## src/rtl/lanes_pkg.sv

```systemverilog
// Shared lane constants for the byte-lane mux/demux pair.
package lanes_pkg;
  localparam int unsigned DEFAULT_DATA_WIDTH = 8;
  localparam int unsigned LANES              = 4;
  localparam int unsigned LANE_IDX_W         = 2;

  localparam logic [LANE_IDX_W-1:0] LANE0 = LANE_IDX_W'(0);
  localparam logic [LANE_IDX_W-1:0] LANE1 = LANE_IDX_W'(1);
  localparam logic [LANE_IDX_W-1:0] LANE2 = LANE_IDX_W'(2);
  localparam logic [LANE_IDX_W-1:0] LANE3 = LANE_IDX_W'(3);
endpackage

```

## src/rtl/demux_lane_ptr.sv

```systemverilog
// Wrapping lane pointer; align forces the current slot to lane 0.
module demux_lane_ptr
  import lanes_pkg::*;
(
  input  logic                  clk,
  input  logic                  reset,
  input  logic                  align,
  output logic [LANE_IDX_W-1:0] lane_c,
  output logic                  misalign_c
);

  logic [LANE_IDX_W-1:0] ptr;

  always_comb begin
    lane_c     = align ? LANE0 : ptr;
    misalign_c = align && (ptr != LANE0);
  end

  always_ff @(posedge clk or posedge reset) begin
    if (reset) begin
      ptr <= LANE0;
    end else begin
      ptr <= lane_c + LANE_IDX_W'(1);
    end
  end

endmodule

```

## src/rtl/demux_lanes_rx.sv

```systemverilog
// Receive-side lane distributor: buffers lanes 0-2 and emits a held group on lane 3.
module demux_lanes_rx
  import lanes_pkg::*;
#(
  parameter int unsigned DATA_WIDTH = DEFAULT_DATA_WIDTH
) (
  input  logic                  clk,
  input  logic                  reset,
  input  logic [DATA_WIDTH-1:0] dataIn,
  input  logic                  validIn,
  input  logic                  align,
  output logic [DATA_WIDTH-1:0] dataOut0,
  output logic [DATA_WIDTH-1:0] dataOut1,
  output logic [DATA_WIDTH-1:0] dataOut2,
  output logic [DATA_WIDTH-1:0] dataOut3,
  output logic                  validOut0,
  output logic                  validOut1,
  output logic                  validOut2,
  output logic                  validOut3,
  output logic                  groupStrobe,
  output logic                  syncErr
);

  logic [LANE_IDX_W-1:0] lane_c;
  logic                  misalign_c;
  logic [DATA_WIDTH-1:0] hold0, hold1, hold2;
  logic [2:0]            hold_valid;

  demux_lane_ptr u_ptr (
    .clk        (clk),
    .reset      (reset),
    .align      (align),
    .lane_c     (lane_c),
    .misalign_c (misalign_c)
  );

  always_ff @(posedge clk or posedge reset) begin
    if (reset) begin
      hold0       <= '0;
      hold1       <= '0;
      hold2       <= '0;
      hold_valid  <= '0;
      dataOut0    <= '0;
      dataOut1    <= '0;
      dataOut2    <= '0;
      dataOut3    <= '0;
      validOut0   <= 1'b0;
      validOut1   <= 1'b0;
      validOut2   <= 1'b0;
      validOut3   <= 1'b0;
      groupStrobe <= 1'b0;
      syncErr     <= 1'b0;
    end else begin
      groupStrobe <= 1'b0;
      syncErr     <= syncErr | misalign_c;
      // A realignment drops the partial group; lane 0 is rewritten below.
      if (misalign_c) begin
        hold_valid[1] <= 1'b0;
        hold_valid[2] <= 1'b0;
      end
      case (lane_c)
        LANE0: begin
          hold0         <= dataIn;
          hold_valid[0] <= validIn;
        end
        LANE1: begin
          hold1         <= dataIn;
          hold_valid[1] <= validIn;
        end
        LANE2: begin
          hold2         <= dataIn;
          hold_valid[2] <= validIn;
        end
        LANE3: begin
          dataOut0    <= hold0;
          dataOut1    <= hold1;
          dataOut2    <= hold2;
          dataOut3    <= dataIn;
          validOut0   <= hold_valid[0];
          validOut1   <= hold_valid[1];
          validOut2   <= hold_valid[2];
          validOut3   <= validIn;
          groupStrobe <= 1'b1;
          hold_valid  <= '0;
        end
      endcase
    end
  end

endmodule
```

## config.mk

```make
export PLATFORM = asap7
export DESIGN_NAME = demux_lanes_rx
export DESIGN_NICKNAME = d
export VERILOG_FILES = /design/src/rtl/lanes_pkg.sv /design/src/rtl/demux_lane_ptr.sv /design/src/rtl/demux_lanes_rx.sv
export SDC_FILE = /design/constraint.sdc
export NUM_CORES = 1
export LEC_CHECK = 0
export ABC_AREA = 1
export BUFFER_PORTS_ARGS = -buffer_cell BUFx3_ASAP7_75t_R
export CAP_MARGIN = 10
export CELL_PAD_IN_SITES_DETAIL_PLACEMENT = 0
export CELL_PAD_IN_SITES_GLOBAL_PLACEMENT = 1
export CORE_ASPECT_RATIO = 0.75
export CORE_MARGIN = 1
export CORE_UTILIZATION = 45
export CORNER = WC
export CTS_CLUSTER_SIZE = 24
export DETAILED_ROUTE_END_ITERATION = 8
export GPL_TIMING_DRIVEN = 0
export HOLD_SLACK_MARGIN = 15.0
export MAX_ROUTING_LAYER = M5
export PLACE_DENSITY = 0.88
export SYNTH_ARGS = -nofsm -noshare
export SYNTH_HDL_FRONTEND = slang
export SYNTH_SLANG_ARGS = --single-unit
export TNS_END_PERCENT = 100
```

## constraint.sdc

```tcl
# times in ps, capacitances in fF
create_clock -name clk -period 650 [get_ports clk]
set_input_delay 130 -clock clk [delete_from_list [all_inputs] [get_ports clk]]
set_output_delay 130 -clock clk [all_outputs]
set_load 5 [all_outputs]
```

==> flow_summary_export.csv, run 1 <==
group,metric,value,unit
place,gp_congestion,0.565,
drt,avgRoutedWirePerCell,1.65,um
final_layout,drive_above_1_share,19.7,%
die,die_area,141,sq um
synthesis,syn_area_per_cell,0.154,sq um
setup_path,worst-path-max-fanout,2,
power_and_ir_drop,combPwrFrac,38.3,%
synthesis,synth_area,43.8,sq um
drt,viasPerCell,5.78,
clock_network,cts-hold-fix-buffers,0,
final_layout,fillCellCount,515,
sta,rsz0062_at_grt,"false",
drt,wirelength,789,um
power_and_ir_drop,leakage,0.495,uW
place,detailed_place_hpwl,597,um
die,rows,31,
drt,drt_pre_antenna_iters,3,
die,die_x,13.4,um
final_layout,mostFrequentLayoutCells,"DFFASRHQNx1, TIEHIx1, INVx1",
clock_network,cts_buffers,9,
clock_network,htree_levels,3,
global_route,grt_max_degree,30,
clock_network,cts_resized,0,
final_layout,seq_area,25.4,sq um
sta,min_period,382,ps
sta,clock.fmax,2620,MHz
synthesis,ys_types,16,
sta,setup_violations,0,
die,initial_utilization,46.1,%
setup_path,ff2ff_setup_slack,289,ps
final_layout,multi_input_area,14.4,sq um
sta,drv_slew,0,
place,port_buffers,48,
clock_network,cts.sink_count,67,
global_route,grt_pass1_vias,2653,
power_and_ir_drop,finalPower,319,uW
synthesis,netlist_instances,285,
sta,relSlewSlack,46.9,%
synthesis,ys_seq_area_share,58.0,%
clock_network,clk_pin_slew,32,ps
synthesis,ys_ff_latch,67,
drt,drc,0,
setup_path,cp-startpoint,"syncErr$_DFF_PP0_",
power_and_ir_drop,power_switching_share,36.9,%
sta,fin_tns_setup,0,ps
sta,final_hold_viol_count,0,
power_and_ir_drop,p_per_area,5770,nW/um^2
setup_path,criticalPathCategory,"reg2out",
power_and_ir_drop,p_switching,118,uW
die,die_h,10.5,um
power_and_ir_drop,clkPwrFrac,22.7,%
final_layout,nets,424,
final_layout,syn2layout_area_growth,26.2,%
clock_network,clk_latency,88,ps
global_route,grt_pass1_wl,1.28,mm
clock_network,cts_buffer_depth,2,
die,core,94.9,sq um
sta,finClkSkew,4.59,ps
die,io_pins,50,
setup_path,r2r_end,"dataOut3[1]$_DFFE_PP0P_",
clock_network,cts_setup_buffers,0,
global_route,grt_overflow,0,
setup_path,cp.arrival,252,ps
setup_path,cp-endpoint,"syncErr",
synthesis,yosys_warnings,1,
drt,routed-via-count,2769,
setup_path,worstReg2RegStart,"u_ptr.ptr[1]$_DFF_PP0_",
setup_path,rr_worst_depth,5,
power_and_ir_drop,irDropWorstVdd,1470,uV
setup_path,critPathLaunchType,"flop",
setup_path,worstSetupEndpointType,"output port",
worst_hold_path,hold_class,"in2async",
clock_network,cts_tree,"done",
clock_network,cts-root-buf,"BUFx4",
power_and_ir_drop,p_seq_share,39.1,%
outcome,status,"finished, final reports clean",
final_layout,antenna_cells,0,
sta,tightest_slew,170,ps
power_and_ir_drop,power.internal,200,uW
drt,drtIter0Drc,64,
drt,ant_nets,0,
global_route,grt.total_usage,9.38,%
sta,finalCritPeriodShare,58.7,%
job,drv_cap,0,
setup_path,worstPathRequired,520,ps
power by group through the flow:
stage / sequential (uW) / combinational, uW / clock, uW
floorplan: 125 / 90.2 / 0
global placement: 127 / 121 / 0
detailed placement: 127 / 123 / 0
CTS: 125 / 123 / 73.3
global route: 126 / 128 / 75.6
finish: 125 / 122 / 72.2
cell usage after synthesis, drive strengths merged:
master	instances	area, sq um
NAND2	55	4.87
OR3	8	0.700
AOI22	1	0.146
OAI22	2	0.292
TIEHI	1	0.0437
AO21	18	1.57
AND2	1	0.0875
OAI21	55	6.42
BUF	12	1.22
DFFASRHQN	67	25.4
INV	62	2.71
NOR2	3	0.321
how the worst min path moves through the flow:
stage                                     from                 endpoint  slack [ps]  cells after the start
after floorplan              syncErr$_DFF_PP0_        syncErr$_DFF_PP0_          78                      1
after global placement    hold2[0]$_DFFE_PP0P_  dataOut2[0]$_DFFE_PP0P_          81                      1
after detailed placement  hold0[5]$_DFFE_PP0P_  dataOut0[5]$_DFFE_PP0P_          82                      1
after CTS                                reset  dataOut1[6]$_DFFE_PP0P_          49                      2
after global routing                     reset  dataOut1[6]$_DFFE_PP0P_          46                      2
final                                    reset  dataOut1[6]$_DFFE_PP0P_          50                      2
cell type report:
cell class	count	share of cell area [%]
Timing Repair Buffer	50	8.76
Buffer	12	2.22
Clock buffer	16	3.43
Multi-Input combinational cell	143	26.1
Sequential cell	67	46.0
Tie cell	67	5.30
Tap cell	62	3.27
Inverter	62	4.96
through the flow:
| stage | setup WS (ps) | utilization, % | instance area (sq um) | cells | hold slack [ps] |
|---|---|---|---|---|---|
| finish | 268 | 58.2 | 55.2 | 479 | 50.1 |
| detailed placement | 246 | 56.2 | 53.3 | 463 | 82.4 |
| global placement | 103 | 55.5 | 52.7 | 461 | 81.0 |
| global route | 257 | 58.2 | 55.2 | 479 | 46.5 |
| CTS | 264 | 58.2 | 55.2 | 479 | 49.5 |
| floorplan | 215 | - | 46.7 | 351 | 77.6 |
routing by layer:
metal / part of all wire (%) / vias up / track usage [%] / wire length, um
M1: - / 1057 / - / -
M2: 44 / 1534 / 17.8 / 345
M3: 45 / 148 / 13.1 / 355
M4: 8.2 / 30 / 2.57 / 65
M5: 2.9 / 0 / 2.05 / 23
M6: 0 / 0 / - / 0
M7: 0 / - / - / 0
logic make-up after synthesis:
kind of cell,after synthesis,share of synthesized area [%]
compound gates,76,19.2
buf+inv,74,8.99
flops,67,58.0
other cells,1,0.0999
simple gates,67,13.7
registers in the layout, summed over array words and instances (netlist names):
name / cells
validOut0: 1
hold0: 8
hold1: 8
dataOut1: 8
dataOut0: 8
u_ptr.ptr: 2
dataOut3: 8
dataOut2: 8
validOut3: 1
groupStrobe: 1
syncErr: 1
validOut2: 1
validOut1: 1
hold_valid: 3
hold2: 8
critical path: stages, from the launching register on:
cell	delay (ps)
DFFASRHQNx1	105
INVx1	21
BUFx3	38
No activity file was read; power rests on OpenSTA's default activity.
==> inputs of run 2 (changes only) <==
==> constraint.sdc (replaced) <==
# times in ps, capacitances in fF
create_clock -name clk -period 390 [get_ports clk]
set_input_delay 78 -clock clk [delete_from_list [all_inputs] [get_ports clk]]
set_output_delay 78 -clock clk [all_outputs]
set_load 5 [all_outputs]
==> flow_summary_export.csv, run 2 (synthesized netlist as in run 1, its figures left out) <==
group,metric,value,unit
outcome,status,"finished, final reports clean",
sta,holdWs,24.7,ps
die,die_area,141,sq um
sta,relSlewSlack,48.1,%
die,initial_utilization,46.1,%
sta,final_hold_viol_count,0,
clock_network,clk_latency,88,ps
setup_path,worstSetupEndpointType,"flop",
setup_path,worstPathRequired,446,ps
sta,finalCritPeriodShare,92.7,%
drt,avgRoutedWirePerCell,1.65,um
clock_network,clk_pin_slew,31,ps
job,drv_cap,0,
drt,drc,0,
sta,clock.fmax,2770,MHz
clock_network,cts.sink_count,67,
sta,drv_slew,0,
drt,drt_pre_antenna_iters,4,
final_layout,nets,426,
sta,tightest_slew,166,ps
place,detailed_place_hpwl,597,um
setup_path,cpMaxStageDelayCell,"DFFASRHQNx1",
setup_path,worst-path-max-fanout,10,
drt,drtIter0Drc,66,
die,die_h,10.5,um
drt,routed-via-count,2776,
final_layout,drive_above_1_share,20.0,%
place,gp_congestion,0.565,
setup_path,crit_chain,"NOR2x2 -> NAND2x2 -> BUFx6f -> NAND2x1 -> OAI21x1",
power_and_ir_drop,p_per_area,9590,nW/um^2
clock_network,htree_levels,3,
setup_path,cp.arrival,418,ps
drt,wirelength,793,um
worst_hold_path,hold_class,"in2reg",
sta,min_period,362,ps
setup_path,criticalPathCategory,"reg2reg",
die,core,94.9,sq um
global_route,grt_pass1_vias,2665,
clock_network,cts_buffer_depth,2,
clock_network,cts_tree,"done",
setup_path,max_stage_delay,114,ps
final_layout,antenna_cells,0,
clock_network,cts-root-buf,"BUFx4",
clock_network,cts_buffers,9,
sta,rsz0062_at_grt,"false",
power_and_ir_drop,leakage,0.497,uW
place,placed_area,53.3,sq um
setup_path,critPathLaunchType,"flop",
worst_hold_path,hold_depth,3,
final_layout,syn2layout_area_growth,26.5,%
power_and_ir_drop,irDropWorstVdd,2440,uV
drt,viasPerCell,5.77,
global_route,grt_pass1_wl,1.28,mm
global_route,grt.total_usage,9.41,%
die,io_pins,50,
die,rows,31,
final_layout,finalInstanceArea,55.4,sq um
global_route,grt_overflow,0,
final_layout,mostFrequentLayoutCells,"DFFASRHQNx1, TIEHIx1, INVx1",
sta,finClkSkew,4.56,ps
die,die_x,13.4,um
setup_path,rr_worst_depth,5,
sta,setup_violations,0,
place,port_buffers,48,
drt,ant_nets,0,
global_route,grt_max_degree,30,
clock_network,cts_resized,0,
[run 2: changes by cell type in the layout (fill, tap and decap cells not counted)]
cell   before  now
BUFx2       7    9
[run 2: stage by stage]
stage	TNS, ps	setup slack (ps)	util [%]	instances	total power (uW)
finish	0	28.3	58.4	481	531
global route	0	16.9	58.4	481	549
CTS	0	30.8	58.4	481	535
detailed placement	0	31.7	56.2	463	416
global placement	-6815	-105	55.5	461	412
floorplan	0	7.27	-	351	359
[run 2: where the power goes]
group / internal [uW] / switching [uW]
logic: 76.6 / 127
registers: 189 / 17.9
clock network: 68.3 / 51.9
total: 334 / 196
[run 2: layout make-up]
class                           count  area, sq um
Timing Repair Buffer               52         4.99
Inverter                           62         2.74
Clock buffer                       16         1.90
Fill cell                         513         39.5
Tap cell                           62         1.81
Sequential cell                    67         25.4
Buffer                             12         1.22
Multi-Input combinational cell    143         14.4
Tie cell                           67         2.93
[run 2: path summary, 6_finish.rpt]
check	startpoint	to	slack [ps]
max	u_ptr.ptr[1]$_DFF_PP0_	dataOut3[0]$_DFFE_PP0P_	28
min	align	hold_valid[0]$_DFFE_PP0P_	25
max reg2reg	u_ptr.ptr[1]$_DFF_PP0_	dataOut3[0]$_DFFE_PP0P_	28
min reg2reg	hold1[1]$_DFFE_PP0P_	dataOut1[1]$_DFFE_PP0P_	76
max in group asynchronous	reset	dataOut3[0]$_DFFE_PP0P_	231
min in group asynchronous	reset	dataOut1[6]$_DFFE_PP0P_	25
[run 2: what timing repair did]
item,CTS,global route
hold buffers,2,0
setup buffers,0,0
endpoints found under the hold margin,15,0
setup endpoints to repair,0,0
[run 2: critical path, delay by kind of cell, from the launching register on]
family / cells / cell delay, ps
flops: 1 / 114
compound gates: 1 / 13
buf+inv: 1 / 54
simple gates: 3 / 143
[run 2: metal layers]
| layer | vias up | track usage (%) | routed length (um) |
|---|---|---|---|
| M3 | 138 | 13.2 | 358 |
| M1 | 1061 | - | - |
| M6 | 0 | - | 0 |
| M2 | 1548 | 17.8 | 350 |
| M7 | - | - | 0 |
| M5 | 0 | 2.05 | 24 |
| M4 | 29 | 2.57 | 59 |
==> inputs of run 3 (changes only) <==
--- a/config.mk
+++ b/config.mk
@@ -14,12 +14,13 @@
 export CORE_MARGIN = 1
 export CORE_UTILIZATION = 45
 export CORNER = WC
+export CTS_BUF_LIST = BUFx2_ASAP7_75t_R BUFx4_ASAP7_75t_R BUFx8_ASAP7_75t_R
 export CTS_CLUSTER_SIZE = 24
 export DETAILED_ROUTE_END_ITERATION = 8
 export GPL_TIMING_DRIVEN = 0
 export HOLD_SLACK_MARGIN = 15.0
 export MAX_ROUTING_LAYER = M5
-export PLACE_DENSITY = 0.88
+export PLACE_DENSITY_LB_ADDON = 0.1
 export SYNTH_ARGS = -nofsm -noshare
 export SYNTH_HDL_FRONTEND = slang
 export SYNTH_SLANG_ARGS = --single-unit
==> flow_summary_export.csv, run 3 (synthesized netlist as in run 1, its figures left out) <==
group,metric,value,unit
setup_path,rr_worst_depth,5,
sta,drv_slew,0,
setup_path,worst-path-max-fanout,10,
drt,drc,0,
clock_network,cts_setup_buffers,0,
power_and_ir_drop,irDropWorstVdd,2300,uV
die,die_area,141,sq um
clock_network,cts.sink_count,67,
clock_network,cts_resized,0,
sta,holdWs,22.7,ps
place,detailed_place_hpwl,589,um
sta,finalCritPeriodShare,93.7,%
clock_network,cts_buffers,9,
clock_network,htree_levels,3,
drt,ant_nets,0,
power_and_ir_drop,p_per_area,9380,nW/um^2
final_layout,antenna_cells,0,
global_route,grt_pass1_wl,1.33,mm
worst_hold_path,min-delay-start,"align",
die,rows,31,
worst_hold_path,hold_depth,3,
place,port_buffers,48,
global_route,grt_pass1_vias,2609,
final_layout,syn2layout_area_growth,25.7,%
final_layout,drive_above_1_share,20.0,%
clock_network,cts-root-buf,"BUFx4",
clock_network,cts_buffer_depth,2,
place,gp_congestion,0.553,
setup_path,cp.arrival,422,ps
power_and_ir_drop,leakage,0.488,uW
worst_hold_path,hold_class,"in2reg",
die,die_x,13.4,um
global_route,grt_overflow,0,
sta,fin_ws,24.7,ps
die,core,94.9,sq um
drt,avgRoutedWirePerCell,1.71,um
drt,routed-via-count,2774,
global_route,grt.total_usage,9.98,%
final_layout,nets,426,
sta,relSlewSlack,47.3,%
setup_path,cp-startpoint,"u_ptr.ptr[1]$_DFF_PP0_",
global_route,grt_max_degree,29,
die,initial_utilization,46.1,%
drt,drtIter0Drc,62,
setup_path,critPathLaunchType,"flop",
sta,clock.fmax,2740,MHz
clock_network,clk_pin_slew,31,ps
sta,final_hold_viol_count,0,
sta,setup_violations,0,
setup_path,worstPathRequired,447,ps
setup_path,worstReg2RegStart,"u_ptr.ptr[1]$_DFF_PP0_",
setup_path,criticalPathCategory,"reg2reg",
setup_path,worstSetupEndpointType,"flop",
clock_network,cts-hold-fix-buffers,2,
sta,rsz0062_at_grt,"false",
final_layout,mostFrequentLayoutCells,"DFFASRHQNx1, TIEHIx1, INVx1",
drt,drt_pre_antenna_iters,3,
die,io_pins,50,
place,dp_slack,32.9,ps
clock_network,cts_tree,"done",
drt,wirelength,821,um
clock_network,clk_latency,90,ps
drt,viasPerCell,5.77,
job,drv_cap,0,
setup_path,ff2ff_setup_slack,25,ps
sta,tightest_slew,169,ps
sta,min_period,365,ps
sta,finClkSkew,6.65,ps
final_layout,fillCellCount,538,
power_and_ir_drop,finalPower,516,uW
die,die_h,10.5,um
outcome,status,"finished, final reports clean",
run 3: cell types whose count changed in the layout (fill, tap and decap cells not counted), sizes merged:
cell	previous run	this run
BUF	80	78
INV	62	64
run 3: power by group:
part	internal (uW)	switching [uW]	total, uW
Clock	52.6	53.4	106
Sequential	189	18.0	208
Combinational	76.5	126	203
Total	318	197	516
run 3: through the flow:
stage / instances / instance area (sq um) / setup TNS [ps] / utilization, %
final: 481 / 55.0 / 0 / 58.0
after global routing: 481 / 55.0 / 0 / 58.0
after CTS: 481 / 55.0 / 0 / 58.0
after detailed placement: 463 / 53.3 / 0 / 56.1
after global placement: 461 / 52.7 / -7454 / 55.5
after floorplan: 351 / 46.7 / 0 / -
run 3: worst max-delay path, cell delays in order, from the launching register on:
cell	delay (ps)
DFFASRHQNx1	115
NOR2x2	57
NAND2x2	67
BUFx6f	55
NAND2x1	21
OAI21x1	14
run 3: cell type report:
| type | count | area (sq um) | share of cell area, % |
|---|---|---|---|
| flip-flops and latches | 67 | 25.4 | 46.1 |
| multi-input cells | 143 | 14.4 | 26.2 |
| repair buffers | 52 | 4.93 | 8.95 |
| tie cells | 67 | 2.93 | 5.32 |
| inverters | 62 | 2.74 | 4.98 |
| well taps | 62 | 1.81 | 3.28 |
| clock buffers | 14 | 1.49 | 2.70 |
| plain buffers | 12 | 1.22 | 2.23 |
| clock inverters | 2 | 0.117 | 0.212 |
run 3: final timing paths:
kind                                              to
max in group asynchronous    dataOut3[0]$_DFFE_PP0P_
min in group asynchronous    dataOut1[4]$_DFFE_PP0P_
setup reg to reg             dataOut0[3]$_DFFE_PP0P_
setup / recovery             dataOut0[3]$_DFFE_PP0P_
hold / removal             hold_valid[0]$_DFFE_PP0P_
hold reg to reg              dataOut1[1]$_DFFE_PP0P_
run 3: per-layer routing:
metal	up-vias	wire length [um]	GRT usage [%]
M1	1061	-	-
M2	1559	349	18.3
M3	120	381	13.7
M4	34	63	3.64
M5	0	27	2.32
M6	0	0	-
M7	-	0	-
